The PDK used here is IHP SG13G2 with a modified .lib file: the timing, capacitance and power values were changed, while the .lef, .gds and wire RC files are unchanged. All results below are for the modified .lib, and differ from what the original PDK gives.

$ cat src/rtl/jk_register_bank.sv
// rtl/jk_register_bank.sv - WIDTH-bit register bank: per-bit JK, parallel load, bidirectional shift, up/down count
module jk_register_bank #(
  parameter int               WIDTH     = 4,
  parameter logic [WIDTH-1:0] RESET_VAL = '0
) (
  input  logic             clk,
  input  logic             rst,
  input  logic             en,
  input  logic [1:0]       mode,
  input  logic [WIDTH-1:0] j,
  input  logic [WIDTH-1:0] k,
  input  logic [WIDTH-1:0] d,
  input  logic             dir,
  input  logic             ser_in,
  output logic [WIDTH-1:0] q,
  output logic [WIDTH-1:0] qbar,
  output logic             ser_out,
  output logic             tc
);

  typedef enum logic [1:0] {
    MODE_JK    = 2'b00,
    MODE_LOAD  = 2'b01,
    MODE_SHIFT = 2'b10,
    MODE_COUNT = 2'b11
  } mode_t;

  logic [WIDTH-1:0] r_q;
  logic [WIDTH-1:0] w_next;
  mode_t            w_mode;

  assign w_mode = mode_t'(mode);

  always_comb begin
    w_next = r_q;
    unique case (w_mode)
      MODE_JK:    w_next = (j & ~r_q) | (~k & r_q);
      MODE_LOAD:  w_next = d;
      MODE_SHIFT: w_next = dir ? {ser_in, r_q[WIDTH-1:1]} : {r_q[WIDTH-2:0], ser_in};
      MODE_COUNT: w_next = dir ? r_q - 1'b1 : r_q + 1'b1;
      default:    w_next = r_q;
    endcase
  end

  always_ff @(posedge clk or posedge rst) begin
    if (rst) begin
      r_q <= RESET_VAL;
    end else if (en) begin
      r_q <= w_next;
    end
  end

  assign q       = r_q;
  assign qbar    = ~r_q;
  assign ser_out = dir ? r_q[0] : r_q[WIDTH-1];
  // Terminal value is all-ones counting up, zero counting down; gated so it can cascade into en.
  assign tc      = en && (w_mode == MODE_COUNT) && (dir ? (r_q == '0) : (&r_q));

endmodule

$ cat config.mk
export PLATFORM = ihp-sg13g2
export DESIGN_NAME = jk_register_bank
export DESIGN_NICKNAME = d
export VERILOG_FILES = /design/src/rtl/jk_register_bank.sv
export SDC_FILE = /design/constraint.sdc
export NUM_CORES = 1
export LEC_CHECK = 0
export ABC_AREA = 1
export BUFFER_PORTS_ARGS = -buffer_cell sg13g2_buf_4
export CAP_MARGIN = 10
export CORE_AREA = 18 18 81 84
export CTS_CLUSTER_SIZE = 4
export DETAILED_ROUTE_END_ITERATION = 12
export DIE_AREA = 0 0 99 102
export LIB_FILES = /design/modified/sg13g2_stdcell_typ_1p20V_25C.lib
export PLACE_DENSITY_LB_ADDON = 0.1
export SYNTH_ARGS = -nofsm -noshare
export SYNTH_HDL_FRONTEND = slang
export SYNTH_SLANG_ARGS = --single-unit
export TNS_END_PERCENT = 10
$ cat constraint.sdc
create_clock -name clk -period 0.8 [get_ports clk]
set_clock_uncertainty 0.1 [all_clocks]
set_input_delay 0.16 -clock clk [delete_from_list [all_inputs] [get_ports clk]]
set_output_delay 0.16 -clock clk [all_outputs]
set_load 0.02 [all_outputs]
$ cat ihp-sg13g2_excerpts/config.mk
# From ihp-sg13g2/config.mk (excerpt)
# The design's config.mk overrides what is set with ?=.
export DONT_USE_CELLS += \
sg13g2_lgcp_1 \
sg13g2_sighold \
sg13g2_slgcp_1 \
sg13g2_dfrbp_2
export CORE_MARGIN ?= 17.5
export PLACE_DENSITY ?= 0.65
export MIN_ROUTING_LAYER    ?= Metal2
export MAX_ROUTING_LAYER    ?= Metal5
$ cat ihp-sg13g2_excerpts/tech.lef
# From ihp-sg13g2/lef/sg13g2_tech.lef (excerpt)
LAYER Metal1
  TYPE ROUTING ;
  DIRECTION HORIZONTAL ;
  PITCH 0.42 ;
  WIDTH 0.16 ;
END Metal1
LAYER Metal2
  TYPE ROUTING ;
  DIRECTION VERTICAL ;
  PITCH 0.48 ;
  WIDTH 0.20 ;
END Metal2
LAYER Metal3
  TYPE ROUTING ;
  DIRECTION HORIZONTAL ;
  PITCH 0.42 ;
  WIDTH 0.20 ;
END Metal3
LAYER Metal4
  TYPE ROUTING ;
  DIRECTION VERTICAL ;
  PITCH 0.48 ;
  WIDTH 0.20 ;
END Metal4
LAYER Metal5
  TYPE ROUTING ;
  DIRECTION HORIZONTAL ;
  PITCH 0.42 ;
  WIDTH 0.20 ;
END Metal5
# From ihp-sg13g2/lef/sg13g2_stdcell.lef (excerpt)
SITE CoreSite
  CLASS CORE ;
  SIZE 0.48 BY 3.78 ;
END CoreSite
$ cat ihp-sg13g2_excerpts/setRC.tcl
# From ihp-sg13g2/setRC.tcl (excerpt)
# kohm/um and pF/um, for estimates until the routed wires are extracted.
set_layer_rc -layer Metal2 -resistance 2.53519E-03 -capacitance 1.69121E-04
set_layer_rc -layer Metal3 -resistance 1.54329E-03 -capacitance 1.82832E-04
set_layer_rc -layer Metal4 -resistance 6.31424E-04 -capacitance 1.66454E-04
set_layer_rc -layer Metal5 -resistance 6.84051E-04 -capacitance 8.57431E-05
set_wire_rc -signal -resistance 2.07259E-03 -capacitance 1.73072E-04
set_wire_rc -clock -resistance 2.48603E-03 -capacitance 1.44812E-04
$ cat ihp-sg13g2_excerpts/modified/cells.lib
/* Modified .lib (not the original IHP SG13G2 values) */
/* Excerpt of the modified library that the flow read. It holds, for a selection of cell families,
   the type with the most total area after synthesis of the first run. It also covers part of the
   worst setup path after layout of the first run. Some of that path's arcs have their delay table,
   with only the index points near the path's slews and loads. The other tables are samples, cut to
   their first index points. Other cells, attributes and tables are omitted. */
/* /design/modified/sg13g2_stdcell_typ_1p20V_25C.lib (modified) */
library (sg13g2_stdcell_typ_1p20V_25C) {
  delay_model : table_lookup;
  capacitive_load_unit (1,pf);
  leakage_power_unit : "1pW";
  time_unit : "1ns";
  voltage_unit : "1V";
  nom_voltage : 1.2;
  power_lut_template (POWER_7x7ds1) {
    variable_1 : input_transition_time;
    variable_2 : total_output_net_capacitance;
  }
  lu_table_template (TIMING_DELAY_7x7ds1) {
    variable_1 : input_net_transition;
    variable_2 : total_output_net_capacitance;
  }
  power_lut_template (passive_POWER_7x1ds1) {
    variable_1 : input_transition_time;
  }
  cell (sg13g2_a21oi_1) {
    area : 9.072;
    cell_leakage_power : 116.767;
    pin (Y) {
      direction : "output";
      function : "!((A1*A2)+B1)";
      timing () {
        related_pin : "A2";
        timing_sense : negative_unate;
        timing_type : combinational;
        cell_rise (TIMING_DELAY_7x7ds1) {
          index_1 ("0.0186, 0.0966");
          index_2 ("0.001, 0.0234");
          values ( \
            "0.0274728, 0.0932255", \
            "0.0415623, 0.109818" \
          );
        }
      }
      internal_power () {
        related_pin : "B1";
        rise_power (POWER_7x7ds1) {
          index_1 ("0.0186, 0.0966, 0.174");
          index_2 ("0.001, 0.0234, 0.039");
          values ( \
            "0.00134492, 0.00161325, 0.0015885", \
            "0.00130927, 0.00146401, 0.00149281", \
            "0.00140162, 0.0014181, 0.00145378" \
          );
        }
      }
    }
    pin (A1) {
      direction : "input";
      capacitance : 0.0030742;
    }
    pin (A2) {
      direction : "input";
      capacitance : 0.00311048;
    }
    pin (B1) {
      direction : "input";
      capacitance : 0.00293586;
    }
  }
  cell (sg13g2_buf_4) {
    area : 14.5152;
    pin (X) {
      direction : "output";
      function : "A";
      timing () {
        related_pin : "A";
        timing_sense : positive_unate;
        timing_type : combinational;
        cell_rise (TIMING_DELAY_7x7ds1) {
          index_1 ("0.0186, 0.0966");
          index_2 ("0.001, 0.0936");
          values ( \
            "0.0545643, 0.112783", \
            "0.0866727, 0.145803" \
          );
        }
      }
    }
    pin (A) {
      direction : "input";
      capacitance : 0.00422045;
    }
  }
  cell (sg13g2_dfrbpq_1) {
    area : 48.9888;
    cell_leakage_power : 255.258;
    pin (Q) {
      direction : "output";
      function : "IQ";
    }
    pin (CLK) {
      direction : "input";
      capacitance : 0.00318513;
      internal_power () {
        rise_power (passive_POWER_7x1ds1) {
          index_1 ("0.0186, 0.0966");
          values ( \
            "0.0115991, 0.0111935" \
          );
        }
      }
    }
    pin (D) {
      direction : "input";
      capacitance : 0.00163256;
    }
    pin (RESET_B) {
      direction : "input";
      capacitance : 0.00584966;
    }
    ff (IQ,IQN) {
      clear : "RESET_B'";
      clocked_on : "CLK";
      next_state : "D";
    }
  }
  cell (sg13g2_dfrbpq_2) {
    area : 50.8032;
    pin (Q) {
      direction : "output";
      function : "IQ";
      timing () {
        related_pin : "CLK";
        timing_sense : non_unate;
        timing_type : rising_edge;
        cell_fall (TIMING_DELAY_7x7ds1) {
          index_1 ("0.0186, 0.0966, 0.174");
          index_2 ("0.001, 0.0468");
          values ( \
            "0.108417, 0.14896", \
            "0.132842, 0.173338", \
            "0.149297, 0.18979" \
          );
        }
      }
    }
    pin (CLK) {
      direction : "input";
      capacitance : 0.00319592;
    }
    pin (D) {
      direction : "input";
      capacitance : 0.00163677;
    }
    pin (RESET_B) {
      direction : "input";
      capacitance : 0.00590033;
    }
    ff (IQ,IQN) {
      clear : "RESET_B'";
      clocked_on : "CLK";
      next_state : "D";
    }
  }
  cell (sg13g2_inv_1) {
    area : 5.4432;
    cell_leakage_power : 64.8933;
    pin (Y) {
      direction : "output";
      function : "!(A)";
    }
    pin (A) {
      direction : "input";
      capacitance : 0.00260938;
    }
  }
  cell (sg13g2_inv_2) {
    area : 7.2576;
    pin (Y) {
      direction : "output";
      function : "!(A)";
      timing () {
        related_pin : "A";
        timing_sense : negative_unate;
        timing_type : combinational;
        cell_rise (TIMING_DELAY_7x7ds1) {
          index_1 ("0.0186, 0.0966, 0.174");
          index_2 ("0.001, 0.0468");
          values ( \
            "0.0116232, 0.0547964", \
            "0.0218813, 0.0823654", \
            "0.0268622, 0.104068" \
          );
        }
      }
    }
    pin (A) {
      direction : "input";
      capacitance : 0.00516414;
    }
  }
  cell (sg13g2_inv_4) {
    area : 10.8864;
    pin (Y) {
      direction : "output";
      function : "!(A)";
      timing () {
        related_pin : "A";
        timing_sense : negative_unate;
        timing_type : combinational;
        cell_rise (TIMING_DELAY_7x7ds1) {
          index_1 ("0.0186, 0.0966, 0.174");
          index_2 ("0.001, 0.0936");
          values ( \
            "0.0108615, 0.0548662", \
            "0.0201929, 0.0824356", \
            "0.0246811, 0.104221" \
          );
        }
      }
    }
    pin (A) {
      direction : "input";
      capacitance : 0.0102112;
    }
  }
  cell (sg13g2_nand2_1) {
    area : 7.2576;
    cell_leakage_power : 56.0595;
    pin (Y) {
      direction : "output";
      function : "!(A*B)";
      internal_power () {
        related_pin : "B";
        rise_power (POWER_7x7ds1) {
          index_1 ("0.0186, 0.0966, 0.174");
          index_2 ("0.001, 0.0234");
          values ( \
            "0.00122762, 0.00132047", \
            "0.00113161, 0.0012348", \
            "0.00120483, 0.00119599" \
          );
        }
      }
    }
    pin (A) {
      direction : "input";
      capacitance : 0.00380943;
    }
    pin (B) {
      direction : "input";
      capacitance : 0.00393112;
    }
  }
  cell (sg13g2_nand2_2) {
    area : 10.8864;
    pin (Y) {
      direction : "output";
      function : "!(A*B)";
      timing () {
        related_pin : "A";
        timing_sense : negative_unate;
        timing_type : combinational;
        cell_fall (TIMING_DELAY_7x7ds1) {
          index_1 ("0.0186, 0.0966");
          index_2 ("0.001, 0.0468, 0.078");
          values ( \
            "0.0188761, 0.0873712, 0.13259", \
            "0.0330917, 0.115522, 0.16129" \
          );
        }
      }
    }
    pin (A) {
      direction : "input";
      capacitance : 0.00738094;
    }
    pin (B) {
      direction : "input";
      capacitance : 0.00754133;
    }
  }
  cell (sg13g2_nand4_1) {
    area : 10.8864;
    pin (Y) {
      direction : "output";
      function : "!(A*B*C*D)";
      timing () {
        related_pin : "A";
        timing_sense : negative_unate;
        timing_type : combinational;
        cell_fall (TIMING_DELAY_7x7ds1) {
          index_1 ("0.0186, 0.0966");
          index_2 ("0.001, 0.0234, 0.039");
          values ( \
            "0.0388567, 0.160623, 0.243926", \
            "0.056633, 0.183261, 0.266876" \
          );
        }
      }
    }
    pin (A) {
      direction : "input";
      capacitance : 0.00378976;
    }
    pin (B) {
      direction : "input";
      capacitance : 0.00397365;
    }
    pin (C) {
      direction : "input";
      capacitance : 0.00399837;
    }
    pin (D) {
      direction : "input";
      capacitance : 0.00395913;
    }
  }
  cell (sg13g2_nor2_1) {
    area : 7.2576;
    cell_leakage_power : 48.0956;
    pin (Y) {
      direction : "output";
      function : "!(A+B)";
      timing () {
        related_pin : "A";
        timing_sense : negative_unate;
        timing_type : combinational;
        cell_rise (TIMING_DELAY_7x7ds1) {
          index_1 ("0.0186, 0.0966");
          index_2 ("0.001, 0.0234");
          values ( \
            "0.0398505, 0.164271", \
            "0.0623301, 0.193838" \
          );
        }
      }
    }
    pin (A) {
      direction : "input";
      capacitance : 0.00419614;
    }
    pin (B) {
      direction : "input";
      capacitance : 0.0040283;
    }
  }
  cell (sg13g2_o21ai_1) {
    area : 9.072;
    cell_leakage_power : 87.3816;
    pin (Y) {
      direction : "output";
      function : "!((A1+A2)*B1)";
      timing () {
        related_pin : "A1";
        timing_sense : negative_unate;
        timing_type : combinational;
        cell_rise (TIMING_DELAY_7x7ds1) {
          index_1 ("0.0186, 0.0966, 0.174");
          index_2 ("0.001, 0.0234, 0.039");
          values ( \
            "0.0541416, 0.181138, 0.268097", \
            "0.0772321, 0.207386, 0.294574", \
            "0.092246, 0.22985, 0.317357" \
          );
        }
      }
    }
    pin (A1) {
      direction : "input";
      capacitance : 0.00310183;
    }
    pin (A2) {
      direction : "input";
      capacitance : 0.00307335;
    }
    pin (B1) {
      direction : "input";
      capacitance : 0.00295286;
    }
  }
}
# results with the modified .lib
# == After elaboration in Yosys (flattened, before gate mapping) ==
# Cells that the tools add are included.
# totals
inputBits,19
out_inout_bits,10
elab_cells,21
register_bits,4
# op_classes
bitwise_logic,5
n_reduce_logical,5
muxes,5
add_sub_neg,2
eq_ne,3
# op_table
op,count
4-bit one-hot mux with 4 select lines,1
4-bit bitwise AND,2
4-bit two-way mux,2
4-bit NOT,2
4-bit by 1-bit adder with 4-bit output (second input constant),1
2-bit equality test (second input constant),2
4-bit logical NOT,1
4-bit bitwise OR,1
4-bit AND reduction,1
4-bit by 1-bit subtractor with 4-bit output (second input constant),1
2-bit by 1-bit equality test with 1-bit output (second input constant),1
1-bit logical AND,2
2-bit logical NOT,1
1-bit two-way mux,2

# == Longest topological paths before layout ==
# Gate-level depths: netlist of the first run.
# logic_depth
depth_word,4
ltp_mapped,8
ltp_nobuf,8

# == Worst setup path after synthesis of the first run ==
# Ideal clock, no wire load.
# synth_path
kind,register -> output
from,register r_q[1] (netlist: q[1])
to,output tc
path_stages_with_launch,6
path_buffers,0
slack_ns,0.127
required_ns,0.540
arrival_time_ns,0.413
cell_sequence,dfrbpq_1 -> inv_4 -> nand2_2 -> inv_1 -> nand4_1 -> a21oi_1
# synth_via
elab_chain_cells,3
word_cells_on_any_way,4
classes_between,1 x mux; 3 x reduce/logical
# synth_lines
item,line_no,source
from (decl),28,logic [WIDTH-1:0] r_q;
from (signal assigned),49,r_q <= w_next;
4-bit AND reduction or 4-bit logical NOT (tied branches),57,assign tc = en && (w_mode == MODE_COUNT) && (dir ? (r_q == '0) : (&r_q));
1-bit two-way mux (*),57,
1-bit logical AND (*),57,
to (decl),18,output logic tc
# Every way passes the cells marked *; elsewhere a longest branch is shown, timed or not.

# == Worst setup path in the final report of the first run ==
# Ends and elaborated chain as after synthesis.

# == Use of the excerpt's cells after synthesis of the first run ==
# synth_cell_usage
lib_cell,count,total_area_um2
dfrbpq_1,4,196.0
a21oi_1,17,154.2
nand2_1,16,116.1
inv_1,14,76.2
nand2_2,6,65.3
o21ai_1,3,27.2
inv_2,3,21.8
inv_4,2,21.8
nand4_1,2,21.8
nor2_1,3,21.8
types not in the excerpt (7),14,172.3
all cells,84,894.4

# == Slew, load and delay along the final worst setup path of the first run ==
# Extracted parasitics: loads include the wires, and delays are computed at the effective capacitance, not at the whole load.
# layout_launch
kind,register -> output
launch_clk_at_ns,0.1006
# layout_path_arcs
lib_cell,pins,edges,input_wire_delay_ns,input_transition_ns,load_pF,cell_delay_ns,out_arrival_ns
dfrbpq_2,CLK to Q,rise to fall,0.0000,0.0217,0.0264,0.1316,0.2322
inv_4,A to Y,fall to rise,0.0004,0.0345,0.0121,0.0184,0.2511
nand2_2,A to Y,rise to fall,0.0002,0.0144,0.0166,0.0411,0.2924
inv_2,A to Y,fall to rise,0.0002,0.0417,0.0091,0.0231,0.3157
nand4_1,A to Y,rise to fall,0.0000,0.0188,0.0040,0.0549,0.3706
a21oi_1,A2 to Y,fall to rise,0.0000,0.0548,0.0060,0.0490,0.4196
buf_4,A to X,rise to rise,0.0001,0.0382,0.0244,0.0772,0.4969
# layout_capture
arrival_time_ns,0.4974
required_ns,0.5400
slack_ns,0.0426

# results with the modified .lib
==> results.yml, run 1 <==
flow_run:
  cap_violations: 0
route:
  routedWlPerCell_um: 22.0
  drc: 0
  finalWirelength_um: 2700
  drt_iter0_drc: 27
  vias_per_cell: 5.37
  antenna_left: 0
  dr_total_vias: 661
  dr.pass1.iters: 4
clock_network:
  htree_levels: 1
  cts_tree: "done"
  clkTransAtPathRegs_ns: 0.02
  clockRootBuffer: "buf_2"
  clock_sinks: 4
  hold_buffers: 0
  cts_buffer_depth: 2
  cts_buffers: 3
  clkLatencyLatePin_ns: 0.10
layout:
  n_antenna_cell: 0
  multiInputGateArea_sq_um: 561
  fill_cells: 282
  largest_reg_flops: 4
  postLayoutCoreUtil_pct: 34.8
  postLayoutCellArea_sq_um: 1400
  fin_nets: 144
  drive_gt1_share_pct: 39.8
  ff_latch_area_sq_um: 201
  layout-area-overhead-vs-synth_pct: 56.2
worst_hold_path:
  hold_path_depth: 3
  min-delay-start: "en"
  min_path_type: "input port to register"
  min_to: "q[2]"
sta:
  rsz0062_at_grt: "true"
  tightest_slew_ns: 0.0953
  setup_viol: 0
  hold_violations: 0
  fanout_violations: 0
  slew_headroom_pct: 96.2
  min_period_ns: 0.757
  fin_crit_sh_pct: 94.7
  fmax_ghz: 1.32
  maxSlewViolCount: 0
  fin_ws_ns: 0.0426
  hold_slack_ns: 0.103
synthesis:
  ys_ff_latch: 4
  syn-instance-count: 84
  post-synth-top-area-fraction_pct: 21.9
  synth.avg_cell_area_sq_um: 10.6
  yosysSeqAreaShare_pct: 21.9
  syn_nets: 103
  yosys_warnings: 1
  synth.distinct_cells: 17
  synth.area.top_cells: "dfrbpq_1, a21oi_1, nand2_1"
  netlist_area_sq_um: 894
  synth_top_area_cell: "dfrbpq_1"
die:
  start_util_pct: 22.3
  rows: 17
  fp.dieW_um: 99
  coreArea_sq_um: 4010
  ios: 29
  tap-cell-count: 0
  die_area_sq_um: 10100
  chipHeight_um: 102
grt:
  overflow: 0
  grt_pass1_wl_um: 4220
  grt.total_usage_pct: 3.83
  grt_pass1_vias: 657
  grt_antenna_before_repair: 0
  grt_max_degree: 9
worst_setup_path:
  reg2reg_slack_ns: 0.17
  worst_setup_path_start_kind: "register"
  r2r_start: "q[0]"
  path_max_fanout: 3
  critPathKind: "register to primary output"
  r2r-end: "q[3]"
  worst_ep_required_time_ns: 0.54
  endpoint_kind: "primary output"
  r2r_cells: 7
  crit_arrival_ns: 0.50
power:
  leakage_uw: 0.162
  ir_drop_mv: 4.23
  p_per_area_nw_per_um2: 594
place:
  port_buffers: 28
  dp_slack_ns: 0.0391
  placed_area_sq_um: 1320
  gp_congestion: 0.483
  dpl.hpwl_um: 2300
outcome:
  status: "completed"
==> synth_stat cells <==
library cell  instances
a21o_1                4
nand2b_1              2
a221oi_1              1
inv_1                14
inv_4                 2
dfrbpq_1              4
nand2_1              16
a21oi_1              17
nor2_1                3
inv_8                 1
nor3_1                1
inv_2                 3
a21oi_2               2
a22oi_1               3
nand4_1               2
o21ai_1               3
nand2_2               6
==> cell type report <==
type | count | share of cell area (%)
multi-input cells | 60 | 40.1
repair buffers | 36 | 33.2
flip-flops and latches | 4 | 14.4
inverters | 20 | 10.3
clock buffers | 3 | 1.95
==> worst max-delay path, cell delays in order, from the launching register on <==
cell,delay [ns]
dfrbpq_2,0.13
inv_4,0.02
nand2_2,0.04
inv_2,0.02
nand4_1,0.05
a21oi_1,0.05
buf_4,0.08
==> power by group <==
group	switching (uW)	total (uW)	internal, uW
clock network	49.0	108	58.5
logic	222	360	138
registers	34.8	361	327
==> logic make-up after synthesis <==
logic type	Yosys count	synth area share [%]
buf+inv	20	15.4
compound gates	30	34.5
simple gates	30	28.2
flops	4	21.9
==> routing by layer <==
layer   vias to the layer above  GRT usage, %  wire, um
Metal1                      354             -         -
Metal2                      289          10.4      1520
Metal3                       18          5.43      1080
Metal4                        0             0       102
Metal5                        -             0         0
==> what timing repair did <==
item,4_1_cts,5_1_grt
resized for setup,0,5
setup endpoints to repair,0,2
setup buffers,0,5
==> per-stage QoR <==
stage               total power, uW  cells  setup TNS [ns]
floorplan                       529     84               0
global placement                715    115               0
detailed placement              708    115               0
CTS                             817    118               0
global route                    889    123        -0.00945
finish                          830    123               0
==> how the worst max path moves through the flow <==
stage                     startpoint  to  slack [ns]  cells past startpoint
final                           q[1]  tc        0.04                      6
after global routing            q[1]  tc      -0.009                      6
after CTS                       q[1]  tc       0.007                      6
after detailed placement         dir  tc        0.04                      6
after global placement           dir  tc        0.04                      6
after floorplan                 q[1]  tc        0.13                      5
==> cells in the final DEF, fill, tap and decap left out, types with 4 or more instances in the layout <==
master   instances
inv_1           13
a21o_1           4
nand2_2          6
buf_4           28
nand2_1         16
a21oi_1         17
buf_1            8
Note: power is estimated with default switching activity, not from simulation.
==> run 2, diff against run 1 <==
- ABC_AREA: 1 -> default
# results with the modified .lib
==> run 2 against run 1 <==
Die area did not move. Clock power rose by 5%. Wire length barely moved. First-iteration DRC count fell by 41%. Sequential power rose by 13%. Core utilization fell by 0.45 points. Combinational power rose by 30%. Register-to-register slack got worse by 0.08 ns. Cell count fell by 4.1%. Worst hold slack got worse by 0.017 ns.
==> results.yml, run 2 <==
worst_setup_path:
  path_max_fanout: 5
  reg2reg_slack_ns: 0.09
  crit_arrival_ns: 0.52
  worst_setup_path_start_kind: "register"
  cp_top_family: "simple AND/OR/NAND/NOR gates"
  r2r_cells: 6
  crit_path_max_incr_delay_ns: 0.14
  r2r_start: "q[2]"
  worst_path_max_delay_cell: "dfrbpq_2"
  path_buf_inv: 1
  cp_cell_sequence: "and2_1 -> nand4_1 -> a21oi_1 -> buf_4"
  critPathKind: "register to primary output"
  r2r-end: "q[3]"
  endpoint_kind: "primary output"
  worst_ep_required_time_ns: 0.54
power:
  ir_drop_mv: 4.75
  p_per_area_nw_per_um2: 716
  leakage_uw: 0.160
worst_hold_path:
  hold_path_depth: 3
  min-delay-start: "d[0]"
  min_to: "q[0]"
  min_path_type: "input port to register"
route:
  dr_total_vias: 624
  dr.pass1.iters: 2
  finalWirelength_um: 2700
  drc: 0
  routedWlPerCell_um: 22.9
  dr_wl_metal4_um: 0
  drt_iter0_drc: 16
  antenna_left: 0
  vias_per_cell: 5.29
  drt-metal2-wl_um: 1460
  metal3WireLength_um: 1240
grt:
  overflow: 0
  grt_max_degree: 9
  grt_pass1_vias: 671
  grt_pass1_wl_um: 4310
  grt.total_usage_pct: 3.87
  grt_antenna_before_repair: 0
sta:
  hold_violations: 0
  fin_ws_ns: 0.0224
  min_period_ns: 0.778
  slew_headroom_pct: 95.4
  tightest_slew_ns: 0.114
  maxSlewViolCount: 0
  fanout_violations: 0
  rsz0062_at_grt: "true"
  fin_crit_sh_pct: 97.2
  setup_viol: 0
  setup-tns-final_ns: 0
  fmax_ghz: 1.29
layout:
  fin_nets: 139
  most-common-layout-cells: "buf_4, o21ai_1, inv_1, buf_2, buf_1"
  fill_cells: 286
  largest_reg_flops: 4
  drive_gt1_share_pct: 37.3
  layout-area-overhead-vs-synth_pct: 55.1
  finalNonFillerCells: 118
  ff_latch_area_sq_um: 203
  layout_commonest_cell: "buf_4"
  multiInputGateArea_sq_um: 590
  postLayoutCoreUtil_pct: 34.4
  n_antenna_cell: 0
die:
  coreArea_sq_um: 4010
  tap-cell-count: 0
  ios: 29
  chipHeight_um: 102
  start_util_pct: 22.2
  fp.dieW_um: 99
  die_area_sq_um: 10100
  rows: 17
synthesis:
  syn-instance-count: 76
  yosys_warnings: 1
  synthFlopType: "dfrbpq_1"
  yosysSeqAreaShare_pct: 22.0
  synth.distinct_cells: 21
  ys_ff_latch: 4
  synth.avg_cell_area_sq_um: 11.7
  post-synth-top-area-fraction_pct: 22.0
  synth_top_area_cell: "dfrbpq_1"
  netlist_area_sq_um: 889
  yosys-top-cells-count: "o21ai_1, inv_1, a21oi_1, and2_1, nand2_1"
  synth_most_common_cell: "o21ai_1"
  syn_nets: 95
  synth.area.top_cells: "dfrbpq_1, o21ai_1, a21oi_1"
clock_network:
  clockRootBuffer: "buf_2"
  htree_levels: 1
  cts_buffer_depth: 2
  clkTransAtPathRegs_ns: 0.02
  clock_sinks: 4
  cts_tree: "done"
  clkLatencyLatePin_ns: 0.10
  cts_buffers: 3
place:
  gp_congestion: 0.493
  port_buffers: 28
  dp_slack_ns: -0.0183
  dpl.hpwl_um: 2250
  dp_cells: 112
outcome:
  status: "completed"
flow_run:
  cap_violations: 0
run 2: changes by cell type after synthesis, sizes merged, moves of 6 or more:
cell	before	now
nand2	22	7
a21oi	19	6
inv	20	9
o21ai	3	13
and2	0	6
run 2: kinds of logic after synthesis:
| group | share of synthesized area [%] |
|---|---|
| and+or+nand+nor | 35.3 |
| AOI/OAI and AO/OA | 26.9 |
| muxes | 4.08 |
| buffers and inverters | 11.6 |
| DFF | 22.0 |
run 2: layout make-up:
type,count,area share [%]
Clock buffer,3,1.97
Inverter,9,3.55
Multi-Input combinational cell,61,42.8
Sequential cell,4,14.7
Timing Repair Buffer,41,37.0
run 2: per-layer routing:
metal / GRT usage, % / share of wire [%] / vias up
Metal1: - / - / 352
Metal3: 6.28 / 46 / 0
Metal4: 0 / 0 / 0
Metal2: 9.50 / 54 / 272
Metal5: 0 / 0 / -
run 2: power breakdown:
group / internal [uW] / switching [uW]
combinational: 207 / 260
clock: 58.6 / 54.2
sequential: 357 / 51.0
run 2: worst max-delay path by stage:
stage | startpoint | end | depth (start not counted)
after floorplan | q[3] | ser_out | 2
after global placement | dir | q[3] | 7
after detailed placement | dir | q[3] | 7
after CTS | q[0] | tc | 4
after global routing | q[1] | tc | 4
final | q[1] | tc | 4
run 2: repair_timing:
item | 4_1_cts | 5_1_grt
resized for setup | 4 | 1
hold buffers | 0 | 0
endpoints found under the setup margin | 2 | 3
setup buffers | 0 | 3
pin swaps | 2 | 2
run 2: worst register-to-register path, delay by kind of cell (launching register included):
kind,cells,stage delay [ns]
simple gates,2,0.16
flops,1,0.13
compound gates,2,0.13
buf+inv,2,0.10
run 2: stage by stage:
| stage | area [sq um] | total power, uW | hold WS (ns) |
|---|---|---|---|
| 2_1_floorplan | 889 | 626 | 0.126 |
| 3_3_place_gp | 1320 | 858 | 0.128 |
| 3_5_place_dp | 1320 | 857 | 0.129 |
| 4_1_cts | 1360 | 987 | 0.0809 |
| 5_1_grt | 1380 | 1070 | 0.0746 |
| 6_report | 1380 | 988 | 0.0856 |
==> run 3, diff against run 2 <==
--- a/config.mk
+++ b/config.mk
@@ -14,4 +14,5 @@
 export LIB_FILES = /design/modified/sg13g2_stdcell_typ_1p20V_25C.lib
 export PLACE_DENSITY_LB_ADDON = 0.1
+export RECOVER_POWER = 50
 export SYNTH_ARGS = -nofsm -noshare
 export SYNTH_HDL_FRONTEND = slang
==> constraint.sdc (replaced) <==
create_clock -name clk -period 0.8 [get_ports clk]
set_clock_uncertainty 0.1 [all_clocks]
set_input_delay 0.04 -clock clk [delete_from_list [all_inputs] [get_ports clk]]
set_output_delay 0.04 -clock clk [all_outputs]
set_load 0.02 [all_outputs]
# results with the modified .lib
==> run 3 against run 2 <==
Worst setup slack better by 0.064 ns. Flip-flop and latch count stayed put. Worst hold slack got worse by 0.065 ns. Combinational power is 8.8% lower. Design area decreased by 3.0%. Die area stayed put. Sequential share of layout area rose by 0.053 points.
==> results.yml, run 3 (synthesis gave the netlist of run 2 again) <==
die:
  chipHeight_um: 102
  rows: 17
  tap-cell-count: 0
  start_util_pct: 22.2
  fp.dieW_um: 99
  die_area_sq_um: 10100
  ios: 29
  coreArea_sq_um: 4010
route:
  dr_total_vias: 606
  finalWirelength_um: 2620
  dr.pass1.iters: 3
  antenna_left: 0
  routedWlPerCell_um: 23.2
  drc: 0
  drt_iter0_drc: 29
  vias_per_cell: 5.36
place:
  gp_congestion: 0.504
  placed_area_sq_um: 1280
  port_buffers: 28
  dp_cells: 107
  dpl.hpwl_um: 2220
clock_network:
  clkTransAtPathRegs_ns: 0.02
  clock_sinks: 4
  clockRootBuffer: "buf_2"
  cts_buffers: 3
  clkLatencyLatePin_ns: 0.10
  cts_tree: "done"
  cts_buffer_depth: 2
  htree_levels: 1
  postCtsSetupBuffers: 0
layout:
  fill_cells: 290
  finalNonFillerCells: 113
  postLayoutCellArea_sq_um: 1340
  fin_nets: 134
  drive_gt1_share_pct: 29.2
  layout-area-overhead-vs-synth_pct: 50.4
  n_antenna_cell: 0
  most-common-layout-cells: "buf_4, o21ai_1, inv_1, buf_1"
  largest_reg_flops: 4
  layout_commonest_cell: "buf_4"
grt:
  grt_pass1_wl_um: 4380
  grt_max_degree: 9
  grt_antenna_before_repair: 0
  overflow: 0
  grt.total_usage_pct: 3.98
  grt_pass1_vias: 699
sta:
  hold_violations: 0
  tightest_slew_ns: 0.130
  rsz0062_at_grt: "false"
  fanout_violations: 0
  slew_headroom_pct: 94.8
  min_period_ns: 0.714
  setup_viol: 0
  fmax_ghz: 1.40
  hold_slack_ns: 0.0202
  setup-tns-final_ns: 0
  fin_crit_sh_pct: 89.2
  maxSlewViolCount: 0
worst_setup_path:
  worst_setup_path_start_kind: "register"
  worst_ep_required_time_ns: 0.73
  crit_arrival_ns: 0.64
  path_max_fanout: 5
  endpoint_kind: "register"
  critPathKind: "register to register"
outcome:
  status: "completed"
worst_hold_path:
  min_path_type: "input port to register"
power:
  intPower_uw: 586
  ir_drop_mv: 2.94
  seq_power_share_pct: 42.9
  leakage_uw: 0.162
  p_per_area_nw_per_um2: 702
  swShare_pct: 37.6
  pwr-share-clk_pct: 11.8
  netSwitchingPower_uw: 353
  p_comb_share_pct: 45.4
flow_run:
  cap_violations: 0
[run 3: cell type report]
type                            count  area (sq um)  area share (%)
Timing Repair Buffer               36           470            35.1
Clock buffer                        3          27.2            2.04
Sequential cell                     4           198            14.8
Inverter                            9          49.0            3.66
Multi-Input combinational cell     61           593            44.4
[run 3: metal layers]
metal,vias up,global-route usage [%],wire (um)
Metal4,0,0,7
Metal1,340,-,-
Metal3,2,5.87,1180
Metal5,-,0,0
Metal2,264,10.5,1430
[run 3: path summary, 6_finish.rpt]
check	start	endpoint	slack, ns	cells after the start
worst min register to register	q[0]	q[0]	0.13	2
worst max register to register	q[0]	q[3]	0.09	5
min in group asynchronous	rst	q[1]	0.12	2
max in group asynchronous	rst	q[0]	0.46	2
worst min-delay path	k[0]	q[0]	0.02	4
worst max-delay path	q[0]	q[3]	0.09	5
[run 3: power groups by stage]
stage / combinational [uW] / clock [uW] / sequential, uW
after global routing: 482 / 128 / 413
after global placement: 445 / 0 / 403
after detailed placement: 443 / 0 / 402
after CTS: 450 / 113 / 402
final: 426 / 111 / 402
after floorplan: 203 / 0 / 423
[run 3: stage by stage]
stage / utilization (%) / setup WS (ns) / total power (uW)
finish: 33.3 / 0.0863 / 938
global route: 33.3 / 0.0191 / 1020
CTS: 33.8 / 0.0461 / 966
detailed placement: 31.9 / 0.0722 / 845
global placement: 31.9 / 0.0777 / 847
floorplan: - / 0.0882 / 626
[run 3: what timing repair did]
action,CTS,global route
endpoints found under the hold margin,2,0
gates resized for setup,0,2
hold buffers,3,0
endpoints found under the setup margin,0,1
[run 3: worst max-delay path, cell delays in order, from the launching register on]
cell,delay [ns]
dfrbpq_1,0.15
nor2b_2,0.16
a22oi_1,0.07
nor3_2,0.07
o21ai_1,0.06
nand4_1,0.03
